===== src/rtl/dmem_arb_pkg.sv =====
// dmem_arb_pkg: shared types and constants for the
// two-port data memory arbiter.
package dmem_arb_pkg;

   typedef enum logic {
      IDLE  = 1'b0,
      SERVE = 1'b1
   } state_t;

   localparam logic P_CPU = 1'b0;
   localparam logic P_DBG = 1'b1;

   localparam int DMEM_DEPTH = 100;

   typedef struct packed {
      logic        we;
      logic [31:0] addr;
      logic [31:0] wdata;
   } port_req_t;

   function automatic logic oor(
      input logic [31:0] a,
      input int          depth
   );
      return a >= 32'($unsigned(depth));
   endfunction

endpackage


===== src/rtl/rr_pick2.sv =====
// rr_pick2: combinational two-way round-robin picker;
// on a tie the port not served last wins.
module rr_pick2
   import dmem_arb_pkg::*;
(
   input  logic [1:0] req,
   input  logic       last,
   output logic       winner
);

   always_comb begin
      winner = P_CPU;
      unique case (req)
         2'b01:   winner = P_CPU;
         2'b10:   winner = P_DBG;
         2'b11:   winner = ~last;
         default: winner = P_CPU;
      endcase
   end

endmodule


===== src/rtl/dmem_arbiter.sv =====
// dmem_arbiter: shares one data memory between the
// processor (port 0) and the loader/debug port (port 1).
module dmem_arbiter
   import dmem_arb_pkg::*;
#(
   parameter int DEPTH = DMEM_DEPTH
) (
   input  logic        clk,
   input  logic        rst,
   input  logic        req0,
   input  logic        req1,
   input  logic        we0,
   input  logic        we1,
   input  logic [31:0] addr0,
   input  logic [31:0] addr1,
   input  logic [31:0] wdata0,
   input  logic [31:0] wdata1,
   output logic        ack0,
   output logic        ack1,
   output logic [31:0] rdata0,
   output logic [31:0] rdata1,
   output logic        err0,
   output logic        err1,
   output logic [31:0] mem_a,
   output logic [31:0] mem_wd,
   output logic        mem_we,
   input  logic [31:0] mem_rd
);

   state_t     state;
   state_t     nstate;
   logic       win;
   logic       last;
   logic       pick;
   logic [1:0] reqv;
   port_req_t  p0;
   port_req_t  p1;
   port_req_t  sel;
   logic       live;
   logic       bad;

   assign reqv = {req1, req0};
   assign p0   = '{we: we0, addr: addr0, wdata: wdata0};
   assign p1   = '{we: we1, addr: addr1, wdata: wdata1};
   assign sel  = (win == P_DBG) ? p1 : p0;
   assign bad  = oor(sel.addr, DEPTH);

   // gate on rst too so an abort drops mem_we at once
   assign live = (state == SERVE) && rst;

   rr_pick2 u_pick (
      .req    (reqv),
      .last   (last),
      .winner (pick)
   );

   always_ff @(posedge clk or negedge rst) begin
      if (!rst) begin
         state <= IDLE;
         win   <= P_CPU;
         last  <= P_DBG;
      end else begin
         state <= nstate;
         if (state == IDLE && |reqv)
            win <= pick;
         if (state == SERVE)
            last <= win;
      end
   end

   always_comb begin
      nstate = state;
      mem_a  = '0;
      mem_wd = '0;
      mem_we = 1'b0;
      ack0   = 1'b0;
      ack1   = 1'b0;
      err0   = 1'b0;
      err1   = 1'b0;
      rdata0 = '0;
      rdata1 = '0;
      unique case (state)
         IDLE:  if (|reqv) nstate = SERVE;
         SERVE: nstate = IDLE;
      endcase
      if (live) begin
         mem_a  = sel.addr;
         mem_wd = sel.wdata;
         mem_we = sel.we & ~bad;
         if (win == P_DBG) begin
            ack1   = 1'b1;
            err1   = bad;
            rdata1 = bad ? '0 : mem_rd;
         end else begin
            ack0   = 1'b1;
            err0   = bad;
            rdata0 = bad ? '0 : mem_rd;
         end
      end
   end

endmodule


===== config.mk =====
export PLATFORM = asap7
export DESIGN_NAME = dmem_arbiter
export DESIGN_NICKNAME = d
export VERILOG_FILES = /design/src/rtl/dmem_arb_pkg.sv /design/src/rtl/rr_pick2.sv /design/src/rtl/dmem_arbiter.sv
export SDC_FILE = /design/constraint.sdc
export NUM_CORES = 1
export LEC_CHECK = 0
export BUFFER_PORTS_ARGS = -buffer_cell BUFx2_ASAP7_75t_R
export CORE_ASPECT_RATIO = 0.6
export CORE_MARGIN = 1
export CORE_UTILIZATION = 32
export CORNER = BC
export CTS_CLUSTER_SIZE = 40
export DETAILED_ROUTE_END_ITERATION = 8
export MAX_ROUTING_LAYER = M5
export PLACE_DENSITY = 0.77
export SLEW_MARGIN = 5
export SYNTH_ARGS = -nofsm -noshare
export SYNTH_HDL_FRONTEND = slang
export SYNTH_SLANG_ARGS = --single-unit

===== constraint.sdc =====
# times in ps, capacitances in fF
create_clock -name clk -period 190 [get_ports clk]
set_clock_uncertainty 15 [all_clocks]
set_input_delay 0 -clock clk [delete_from_list [all_inputs] [get_ports clk]]
set_output_delay 0 -clock clk [all_outputs]
set_load 3 [all_outputs]

======== Word level (Yosys, flattened, before mapping) ========
Index checks and enable logic that the tools add are counted.
operators by class
  multiplexer cells ....................... 20
  equal/unequal tests ..................... 2
  $lt $le $gt $ge ......................... 1
  bitwise operators ....................... 4
  reductions and logical operators ........ 3
operators with widths
  cell                 number
  $mux 32              7
  $mux 65              1
  $ge 32x7->1 const B  1
  $mux 1               10
  $eq 2x2->1 const B   2
  $pmux 1 s2           2
  $not 1->1            3
  $logic_and 1x1->1    2
  $reduce_or 2->1      1
  $and 1x1->1          1
word-level totals
  register bits after elaboration ......... 3
  bits of input ports ..................... 166
  word-level logic and storage cells ...... 33

======== Logic depth before layout (Yosys ltp) ========
Gate-level depths: netlist (run 1).
  depth in word-level cells ............... 5
  depth in mapped cells ................... 8
  depth with buffers taken out ............ 4

======== Hierarchy ========
From an unflattened synthesis (run 1), not the netlist that was laid out.
unflattened totals
  cells, all modules ...................... 347
  area total of the unflattened synthesis .. 32.440 µm²
by module, submodules not included
  module        cells each  area an instance (µm²)  times used
  dmem_arbiter  345         32.266                  1
  rr_pick2      2           0.175                   1

======== Worst setup path before layout (run 1) ========
Ideal clock, no wire load.
  path type ............................... flip-flop to output port
  start ................................... register win
  end ..................................... output port rdata1[10]
  path buffers ............................ 3
  path slack .............................. -10.7 ps
  arrival time ............................ 185.7 ps
  required time ........................... 175.0 ps
  stages on the path, launching flop included .. 8
  cell sequence ........................... DFFASRHQNx1 > BUFx6f > BUFx12f > OR3x1 > OR4x1 > NOR2x2 > BUFx6f > AND4x2
on the way
  cells in the longest elaborated chain, start to end .. 5
RTL lines
  what                    line                text
  from (decl)             dmem_arbiter.sv:32  logic win;
  from (signal assigned)  dmem_arbiter.sv:65  win <= pick;
  $mux 65                 dmem_arbiter.sv:45  assign sel = (win == P_DBG) ? p1 : p0;
  $ge 32x7->1             dmem_arb_pkg.sv:25  return a >= 32'($unsigned(depth));
  $mux 32                 dmem_arbiter.sv:93  rdata1 = bad ? '0 : mem_rd;
  $mux 32 *               dmem_arbiter.sv:90  if (win == P_DBG) begin
  $mux 32 *               dmem_arbiter.sv:86  if (live) begin
  to (decl)               dmem_arbiter.sv:21  output logic [31:0] rdata1,
Mark *: on every way between the ends. The rest lies on a longest branch, timed or not.

======== Final worst setup path (run 1) ========
  start ................................... register win
  end ..................................... output port rdata1[5]
The elaborated chain is that of the path after synthesis.

==> metrics.md, run 1 <==
| Metric | Value |
|---|---|
| Total wire length | ~1600 um |
| WHS | slightly above 4 ps |
| Pre-antenna DRT Iters | 4 |
| Vias | about 4.7k |
| Final hold violation count | 0 |
| Max Fclk | 3.88 GHz |
| GPL Wtd Cong | around 0.69 |
| Maximum VDD drop | 3.68 mV |
| Initial Util | roughly 34% |
| Iter 0 DRT Violations | 77 |
| Synth unique cells | 26 |
| ANT cells | 0 |
| Worst-Margin Slew | about 46 ps |
| Final net count | just under 800 |
| WL per Instance | approximately 2.4 um |
| Post-DP Area | approximately 54 sq um |
| Post-synthesis sequential area ratio | approximately 3.7% |
| M3 Use GR | around a quarter |
| Layout Cells excl Fill | roughly 660 |
| Final Cycle Share | 136% |
| Die area | around 140 sq um |
| Die Span Y | ~9.6 um |
| Chip width | 14.7 um |
| Reg clk slew, reported paths | around 7.5 ps |
| Overall Global Routing Usage | about 17% |
| Worst reg2reg path depth | 5 |
| Vias in the first global route | 4586 |
| Final Worst Setup Slack | -67.8 ps |
| Critical path arrival | ~240 ps |
| Sink Count | 3 |
| WS Path Type | flip-flop to output port |
| Critical Path Start Type | flip-flop |
| #FFs+latches synth | 3 |
| HP Class | input pin to flip-flop |
| Setup crit end kind | output port |
| Layout area overhead | 95.2% |
| Pwr dens | slightly above 10000 nW/um^2 |
| Setup_tns | -6372 ps |
| Fin. max-slew vios | 0 |
| Post-Syn Area | around 31 sq um |
| Pin count of the biggest net entering global routing | 31 |
| Buffers added on ports | 298 |
| CP required | around 180 ps |
| Count of final setup violators | 133 |
| Syn Inst Count | 288 |
| Boundary pin count | 299 |
| Crit-path max FO | 18 |
| Share of layout cells above drive strength 1 | between 80% and 90% |
| Final antenna-violating net count | 0 |
| Via density | 7.12 |
| RSZ-0062 raised after global routing | yes |
| Relative slew slack | between 80 and 90% |
| GR Util M2 | about a quarter |
| H-tree levels | 1 |
| Top Usage Layer GRT | M2 |
| First-pass GRT wire length | between 2000 and 2500 um |
| Most frequent cells in the layout | BUFx2 (250), BUFx6f (70), AND2x2 (61), AND4x2 (54), AO22x1 (35) |
| Post-Syn Area per Cell | between 0.1 and 0.15 sq um |
| TritonCTS buffer count | 3 |
| Most common cell after layout, fill and taps aside | BUFx2 |
| Static Leak | about 46 nW |
| Violated checks | negative setup slack |
| Final Power | 605 uW |
| Total grt overflow | 0 |
| Outcome | complete, but fails checks |
| TritonCTS clock tree | built |
| CTS Root Buffer Type | BUFx4 |
| CTS max path bufs | 2 |
| Placed cell count | ~630 |
| DPL Wire Length | between 1000 and 1500 um |
| YS warnings | 1 |
| DR DRC count | 0 |
| Max-cap violations | 0 |
| Clock latency on the worst-skew pair | about 33 ps |
| CORE AREA | 91.7 sq um |
| Fin area | ~60 sq um |
| Hold Path Depth | 5 |
| # rows | 27 |
| Fin crit period | about 260 ps |
| M4 Track Usage GR | 6.00% |
[critical path, cell delays in order, from the launching register on]
cell	delay (ps)
DFFASRHQNx1	41
BUFx6f	20
BUFx6f	17
OR3x1	21
OR4x1	29
NOR2x2	13
BUFx6f	19
AND4x2	29
BUFx6f	14
[path summary, 6_finish.rpt]
| path | slack [ps] | to | from |
|---|---|---|---|
| worst min register to register | 36 | last$_DFFE_PN1P_ | last$_DFFE_PN1P_ |
| worst max register to register | 39 | win$_DFFE_PN0P_ | win$_DFFE_PN0P_ |
| worst max-delay path | -68 | rdata1[5] | win$_DFFE_PN0P_ |
| min in group asynchronous | 11 | state$_DFF_PN0_ | rst |
| worst min-delay path | 4 | state$_DFF_PN0_ | req0 |
| max in group asynchronous | 129 | last$_DFFE_PN1P_ | rst |
[final cells by class]
class / instances / area [sq um]
flip-flops and latches: 3 / 1.14
inverters: 4 / 0.219
tie cells: 3 / 0.131
clock buffers: 4 / 0.379
repair buffers: 348 / 30.9
fillers: 492 / 31.7
well taps: 54 / 1.57
multi-input cells: 242 / 25.7
[stage by stage]
step	utilization, %	setup slack [ps]
6_report	65.5	-67.8
2_1_floorplan	-	-9.92
5_1_grt	65.5	-72.3
3_5_place_dp	58.5	-39.1
4_1_cts	64.6	-66.6
3_3_place_gp	58.5	-36.0
[Yosys cell counts (all sizes together)]
cell / instances / area share (%)
OR2: 3 / 0.85
OR3: 2 / 0.57
OR5: 6 / 2.3
OA31: 3 / 2.1
NOR2: 3 / 1.2
AO32: 2 / 0.76
AO21: 31 / 8.8
OA21: 8 / 2.7
BUF: 39 / 13
NAND2: 3 / 0.85
AO22: 35 / 15
OR4: 9 / 3.0
INV: 4 / 0.66
AOI22: 1 / 0.47
OAI21: 4 / 1.5
AND4: 66 / 24
TIEHI: 1 / 0.14
AND3: 3 / 0.85
DFFASRHQN: 3 / 3.7
AND2: 62 / 18
[registers in the layout, summed over array words and instances (netlist names)]
signal	flops
state	1
last	1
win	1
[routing by layer]
metal  share of wire [%]  routed length, um  vias up
M7                     0                  0        -
M3                    42                661      481
M6                     0                  0        0
M5                    10                161        0
M2                    34                537     2278
M1                     -                  -     1751
M4                    14                215      174
[cell families (layout without fill, tap and decap cells)]
logic type	Yosys count	count (layout)	synth area share [%]
compound gates	84	84	31.3
buf+inv	43	356	13.3
flops	3	3	3.70
other cells	1	3	0.142
simple gates	157	158	51.6
[where the power goes]
| group | switching, mW | internal (mW) | total, mW |
|---|---|---|---|
| Combinational | 0.235 | 0.281 | 0.516 |
| Sequential | 0.00424 | 0.0282 | 0.0325 |
| Clock | 0.0128 | 0.0440 | 0.0568 |
| Total | 0.252 | 0.353 | 0.605 |
[what timing repair did]
action                                 4_1_cts  5_1_grt
cloned                                       2        5
pin swaps                                    2        2
hold buffers                                11        0
endpoints found under the hold margin        5        0
gates resized for setup                    121       16
setup buffers                                2        0
setup endpoints to repair                  133      133
No activity file was read; power rests on OpenSTA's default activity.
==> inputs of run 2 (changes only) <==
--- a/config.mk
+++ b/config.mk
@@ -5,7 +5,7 @@
 export SDC_FILE = /design/constraint.sdc
 export NUM_CORES = 1
 export LEC_CHECK = 0
-export BUFFER_PORTS_ARGS = -buffer_cell BUFx2_ASAP7_75t_R
+export BUFFER_PORTS_ARGS = -buffer_cell BUFx4_ASAP7_75t_R
 export CORE_ASPECT_RATIO = 0.6
 export CORE_MARGIN = 1
 export CORE_UTILIZATION = 32
==> metrics.md, run 2 (synthesized netlist as in run 1, its figures left out) <==
| Metric | Value |
|---|---|
| Outcome | complete, but fails checks |
| Violated checks | negative setup slack |
| Fillers | 500 |
| Final Worst Setup Slack | -72.4 ps |
| Pin count of the biggest net entering global routing | 38 |
| Slowest cell delay on critical path | between 40 and 50 ps |
| Iter 0 DRT Violations | 90 |
| TritonCTS clock tree | built |
| Routed M2 length | between 400 and 500 um |
| Clock latency on the worst-skew pair | ~33 ps |
| Regs by FF count | last (1), state (1), win (1) |
| CORE AREA | 91.7 sq um |
| Setup_tns | -6726 ps |
| Routed wl M4 | 227 um |
| Sink Count | 3 |
| Critical Path Start Type | flip-flop |
| Top layer in use | M5 |
| Critical path's slowest cell | DFFASRHQNx1 |
| CTS max path bufs | 2 |
| DR DRC count | 0 |
| H-tree levels | 1 |
| Final net count | roughly 760 |
| Chip width | between 10 and 15 um |
| R2R Setup Slk | between 40 and 50 ps |
| Overall Global Routing Usage | between 10% and 20% |
| Critical path origin | win$_DFFE_PN0P_ |
| GPL Wtd Cong | about 0.66 |
| DPL Wire Length | ~1300 um |
| Total wire length | approximately 1500 um |
| Fin. max-slew vios | 0 |
| Static Leak | between 50 and 60 nW |
| HP Class | input pin to asynchronous set/reset pin |
| TritonCTS buffer count | 3 |
| CP required | about 180 ps |
| Max Fclk | approximately 3.8 GHz |
| Buffers added on ports | just under 300 |
| Reg clk slew, reported paths | roughly 7.9 ps |
| Vias in the first global route | 4350 |
| Critical path arrival | 247 ps |
| First-pass GRT wire length | between 2000 and 2500 um |
| Cells along the critical path | BUFx6f > BUFx3 > OR5x1 > AOI22x1 > BUFx10 > AND4x2 > BUFx4 |
| Initial Util | around a third |
| Layout Cells excl Fill | 651 |
| Pwr dens | just over 10000 nW/um^2 |
| ANT cells | 0 |
| Most frequent cells in the layout | BUFx4 (257), AND2x2 (61), AND4x2 (53), BUFx6f (49), AO22x1 (35) |
| Die Span Y | around 9.6 um |
| Final Cycle Share | 138% |
| WS Path Type | flip-flop to output port |
| Maximum VDD drop | between 3 and 4 mV |
| Share of layout cells above drive strength 1 | 80.4% |
| WL M3 | between 600 and 700 um |
| Final hold violation count | 0 |
| Crit-path max FO | 37 |
| Die area | between 100 and 150 sq um |
| Layout area overhead | 114% |
| Max-cap violations | 0 |
| Relative slew slack | between 80% and 90% |
| R2R Path Start | win$_DFFE_PN0P_ |
| Placed cell count | around 630 |
| CTS Root Buffer Type | BUFx4 |
| Final antenna-violating net count | 0 |
| Count of final setup violators | 132 |
| Setup crit end kind | output port |
| Pre-antenna DRT Iters | 4 |
| Fin crit period | between 200 and 300 ps |
| Total grt overflow | 0 |
| WL per Instance | roughly 2.3 um |
| RSZ-0062 raised after global routing | yes |
| Via density | ~7.0 |
| Worst-Margin Slew | ~46 ps |
| Most common cell after layout, fill and taps aside | BUFx4 |
| Boundary pin count | ~300 |
| # rows | 27 |
| Vias | 4549 |
==> run 2: path summary, 6_finish.rpt <==
check,endpoint,cells after the start
max in group asynchronous,last$_DFFE_PN1P_,5
min in group clk,win$_DFFE_PN0P_,5
max,rdata1[28],7
min reg2reg,last$_DFFE_PN1P_,2
min,state$_DFF_PN0_,5
max reg2reg,win$_DFFE_PN0P_,5
==> run 2: report_power, final <==
group / internal, mW / switching, mW / total (mW) / leakage, nW
combinational: 0.363 / 0.232 / 0.595 / 51.1
sequential: 0.0282 / 0.00481 / 0.0330 / 0.358
clock: 0.0440 / 0.0137 / 0.0577 / 0.272
==> run 2: area by class of cell <==
| cell class | count | area [sq um] | area share [%] |
|---|---|---|---|
| sequential | 3 | 1.14 | 1.73 |
| inverter | 4 | 0.219 | 0.332 |
| timing repair buffer | 342 | 36.8 | 55.8 |
| tap | 54 | 1.57 | 2.39 |
| multi-input combinational | 241 | 25.7 | 39.0 |
| tie | 3 | 0.131 | 0.199 |
| clock buffer | 4 | 0.379 | 0.575 |
==> run 2: routing by layer <==
layer	track usage, %	up-vias
M1	-	1734
M2	24.2	2192
M3	22.4	443
M4	7.76	180
M5	7.24	0
M6	-	0
M7	-	-
==> run 2: critical path: cells and delay by family, from the launching register on <==
kind | cells | cell delay, ps
flops | 1 | 44
compound gates | 1 | 19
buf+inv | 4 | 82
simple gates | 2 | 60
==> run 2: what timing repair did <==
| action | CTS | global route |
|---|---|---|
| endpoints found under the setup margin | 132 | 133 |
| setup buffers | 4 | 1 |
| hold endpoints to repair | 5 | 0 |
| pin swaps | 0 | 2 |
| resized for setup | 83 | 9 |
| hold buffers | 9 | 0 |
==> run 2: stage by stage <==
step / worst slack, ps / util [%] / cell area (sq um) / total power [mW] / hold WS, ps
after global routing: -77.5 / 71.8 / 65.9 / 0.708 / 1.42
final: -72.4 / 71.8 / 65.9 / 0.685 / 0.864
after CTS: -69.6 / 71.4 / 65.5 / 0.682 / 0.206
after detailed placement: -41.2 / 67.9 / 62.2 / 0.601 / -12.3
after floorplan: -9.92 / - / 30.9 / 0.345 / -40.8
after global placement: -39.4 / 67.9 / 62.2 / 0.597 / -12.8
==> inputs of run 3 (changes only) <==
--- a/config.mk
+++ b/config.mk
@@ -12,6 +12,8 @@
 export CORNER = BC
 export CTS_CLUSTER_SIZE = 40
 export DETAILED_ROUTE_END_ITERATION = 8
+export GPL_TIMING_DRIVEN = 0
+export HOLD_SLACK_MARGIN = 6.0
 export MAX_ROUTING_LAYER = M5
 export PLACE_DENSITY = 0.77
 export SLEW_MARGIN = 5
==> metrics.md, run 3 (synthesized netlist as in run 1, its figures left out) <==
| Metric | Value |
|---|---|
| Final net count | about 800 |
| Violated checks | negative setup slack |
| Relative slew slack | 90.3% |
| R2R Setup Slk | -21 ps |
| TritonCTS buffer count | 3 |
| Final Cycle Share | 141% |
| Placed cell count | ~640 |
| Final antenna-violating net count | 0 |
| Cells along the critical path | BUFx6f > BUFx6f > INVx8 > BUFx6f > OAI21x1 > AND4x1 > BUFx6f > BUFx6f > AND4x2 > BUFx4 |
| Critical path arrival | ~250 ps |
| Crit-path max FO | 10 |
| Post-DP Area | roughly 63 sq um |
| First-pass GRT wire length | roughly 2500 um |
| Iter 0 DRT Violations | 67 |
| Worst Setup EP | rdata0[1] |
| Clk pwr share | 6.2% |
| Comb power frac | ~90% |
| Die Span Y | 9.60 um |
| Share of layout cells above drive strength 1 | between 80 and 90% |
| Critical path's slowest cell | DFFASRHQNx1 |
| Total wire length | about 1800 um |
| Top Usage Layer GRT | M2 |
| Layout area overhead | 143% |
| Utilization after layout | slightly above 80% |
| Sequential power share | 3.5% |
| Final Power | 917 uW |
| Total grt overflow | 0 |
| Fin crit period | between 200 and 300 ps |
| Setup_tns | -8443 ps |
| Setup crit end kind | output port |
| H-tree levels | 1 |
| Pin count of the biggest net entering global routing | 11 |
| TritonCTS clock tree | built |
| Most common cell after layout, fill and taps aside | BUFx4 |
| CP Depth | 10 |
| Count of final setup violators | roughly 130 |
| Final Worst Setup Slack | -77.4 ps |
| DPL Wire Length | 1420 um |
| Vias | between 4k and 5k |
| M3 Use GR | around a quarter |
| # rows | 27 |
| Cell mode on critical path | BUFx6f |
| Top Family by Delay on Critical Path | buffers and inverters |
| Worst-Margin Slew | 31.1 ps |
| Die area | 141 sq um |
| Fin. max-slew vios | 0 |
| Setup slack at placement | -38.5 ps |
| Sink Count | 3 |
| Hold Path Depth | 5 |
| Chip width | 14.7 um |
| DR DRC count | 0 |
| Overall Global Routing Usage | ~18% |
| Max-cap violations | 0 |
| FF-to-FF End | last$_DFFE_PN1P_ |
| WL per Instance | ~2.6 um |
| Most frequent cells in the layout | BUFx4 (219), BUFx6f (107), AND2x2 (62), AND4x2 (52), AO22x2 (32) |
| Hold Path Origin | req0 |
| HP Class | input pin to flip-flop |
| GR Util M2 | 30.3% |
| Static Leak | 62.6 nW |
| RSZ-0062 raised after global routing | yes |
| Outcome | complete, but fails checks |
| Clock latency on the worst-skew pair | ~33 ps |
| Slowest cell delay on critical path | around 41 ps |
| Pwr dens | 12300 nW/um^2 |
| Fin area | 74.6 sq um |
| Sw Share | around a third |
| Vias in the first global route | roughly 4.7k |
| Buf/Inv on CP | 7 |
| Via density | just over 7 |
| CORE AREA | just over 90 sq um |
| Layout Cells excl Fill | 691 |
| Regs by FF count | last (1), state (1), win (1) |
| Final hold violation count | 0 |
| Internal power | between 500 and 600 uW |
| R2R Path Start | win$_DFFE_PN0P_ |
| Max Fclk | around 3.7 GHz |
| M4 Track Usage GR | under 10% |
| ANT cells | 0 |
| WHS | about 10 ps |
| CTS max path bufs | 2 |
| Reg clk slew, reported paths | between 7 and 8 ps |
| CTS Root Buffer Type | BUFx4 |
| Psw | 318 uW |
| Initial Util | about a third |
| WS Path Type | flip-flop to output port |
| Pre-antenna DRT Iters | 4 |
| CP required | around 180 ps |
| Critical Path Start Type | flip-flop |
| GPL Wtd Cong | around 0.66 |
| Worst reg2reg path depth | 10 |
| Maximum VDD drop | roughly 3.6 mV |
| Critical path origin | win$_DFFE_PN0P_ |
| Boundary pin count | approximately 300 |
| Buffers added on ports | ~300 |
==> run 3: worst min path at each step <==
| stage | end |
|---|---|
| 6_report | state$_DFF_PN0_ |
| 5_1_grt | state$_DFF_PN0_ |
| 4_1_cts | state$_DFF_PN0_ |
| 3_5_place_dp | win$_DFFE_PN0P_ |
| 3_3_place_gp | win$_DFFE_PN0P_ |
| 2_1_floorplan | last$_DFFE_PN1P_ |
==> run 3: area by class of cell <==
| class | instances | area [sq um] |
|---|---|---|
| repair buffers | 342 | 38.8 |
| multi-input cells | 242 | 26.4 |
| fillers | 437 | 17.1 |
| plain buffers | 39 | 5.93 |
| well taps | 54 | 1.57 |
| flip-flops and latches | 3 | 1.14 |
| clock buffers | 4 | 0.379 |
| inverters | 4 | 0.277 |
| tie cells | 3 | 0.131 |
==> run 3: worst min-delay path, cell delays in order <==
cell and delay [ps]:
BUFx2 11, BUFx4 17, BUFx2 13, OA21x2 16, BUFx2 12
==> run 3: layer usage <==
metal  wire, um  up-vias
M2          606     2405
M3          728      535
M5          164        0
M6            0        0
M7            0        -
M4          282      183
M1            -     1816
==> run 3: repair_timing <==
action | CTS | global route
gates resized for setup | 102 | 182
endpoints found under the setup margin | 134 | 134
endpoints found under the hold margin | 5 | 0
hold buffers | 11 | 0
setup buffers | 18 | 7
pin swaps | 3 | 54
gates cloned | 8 | 1
==> run 3: power groups by stage <==
| stage | logic [mW] | registers (mW) | clock network, mW |
|---|---|---|---|
| floorplan | 0.314 | 0.0316 | 0 |
| global placement | 0.562 | 0.0319 | 0 |
| detailed placement | 0.567 | 0.0320 | 0 |
| CTS | 0.716 | 0.0317 | 0.0566 |
| global route | 0.848 | 0.0319 | 0.0588 |
| finish | 0.828 | 0.0318 | 0.0569 |
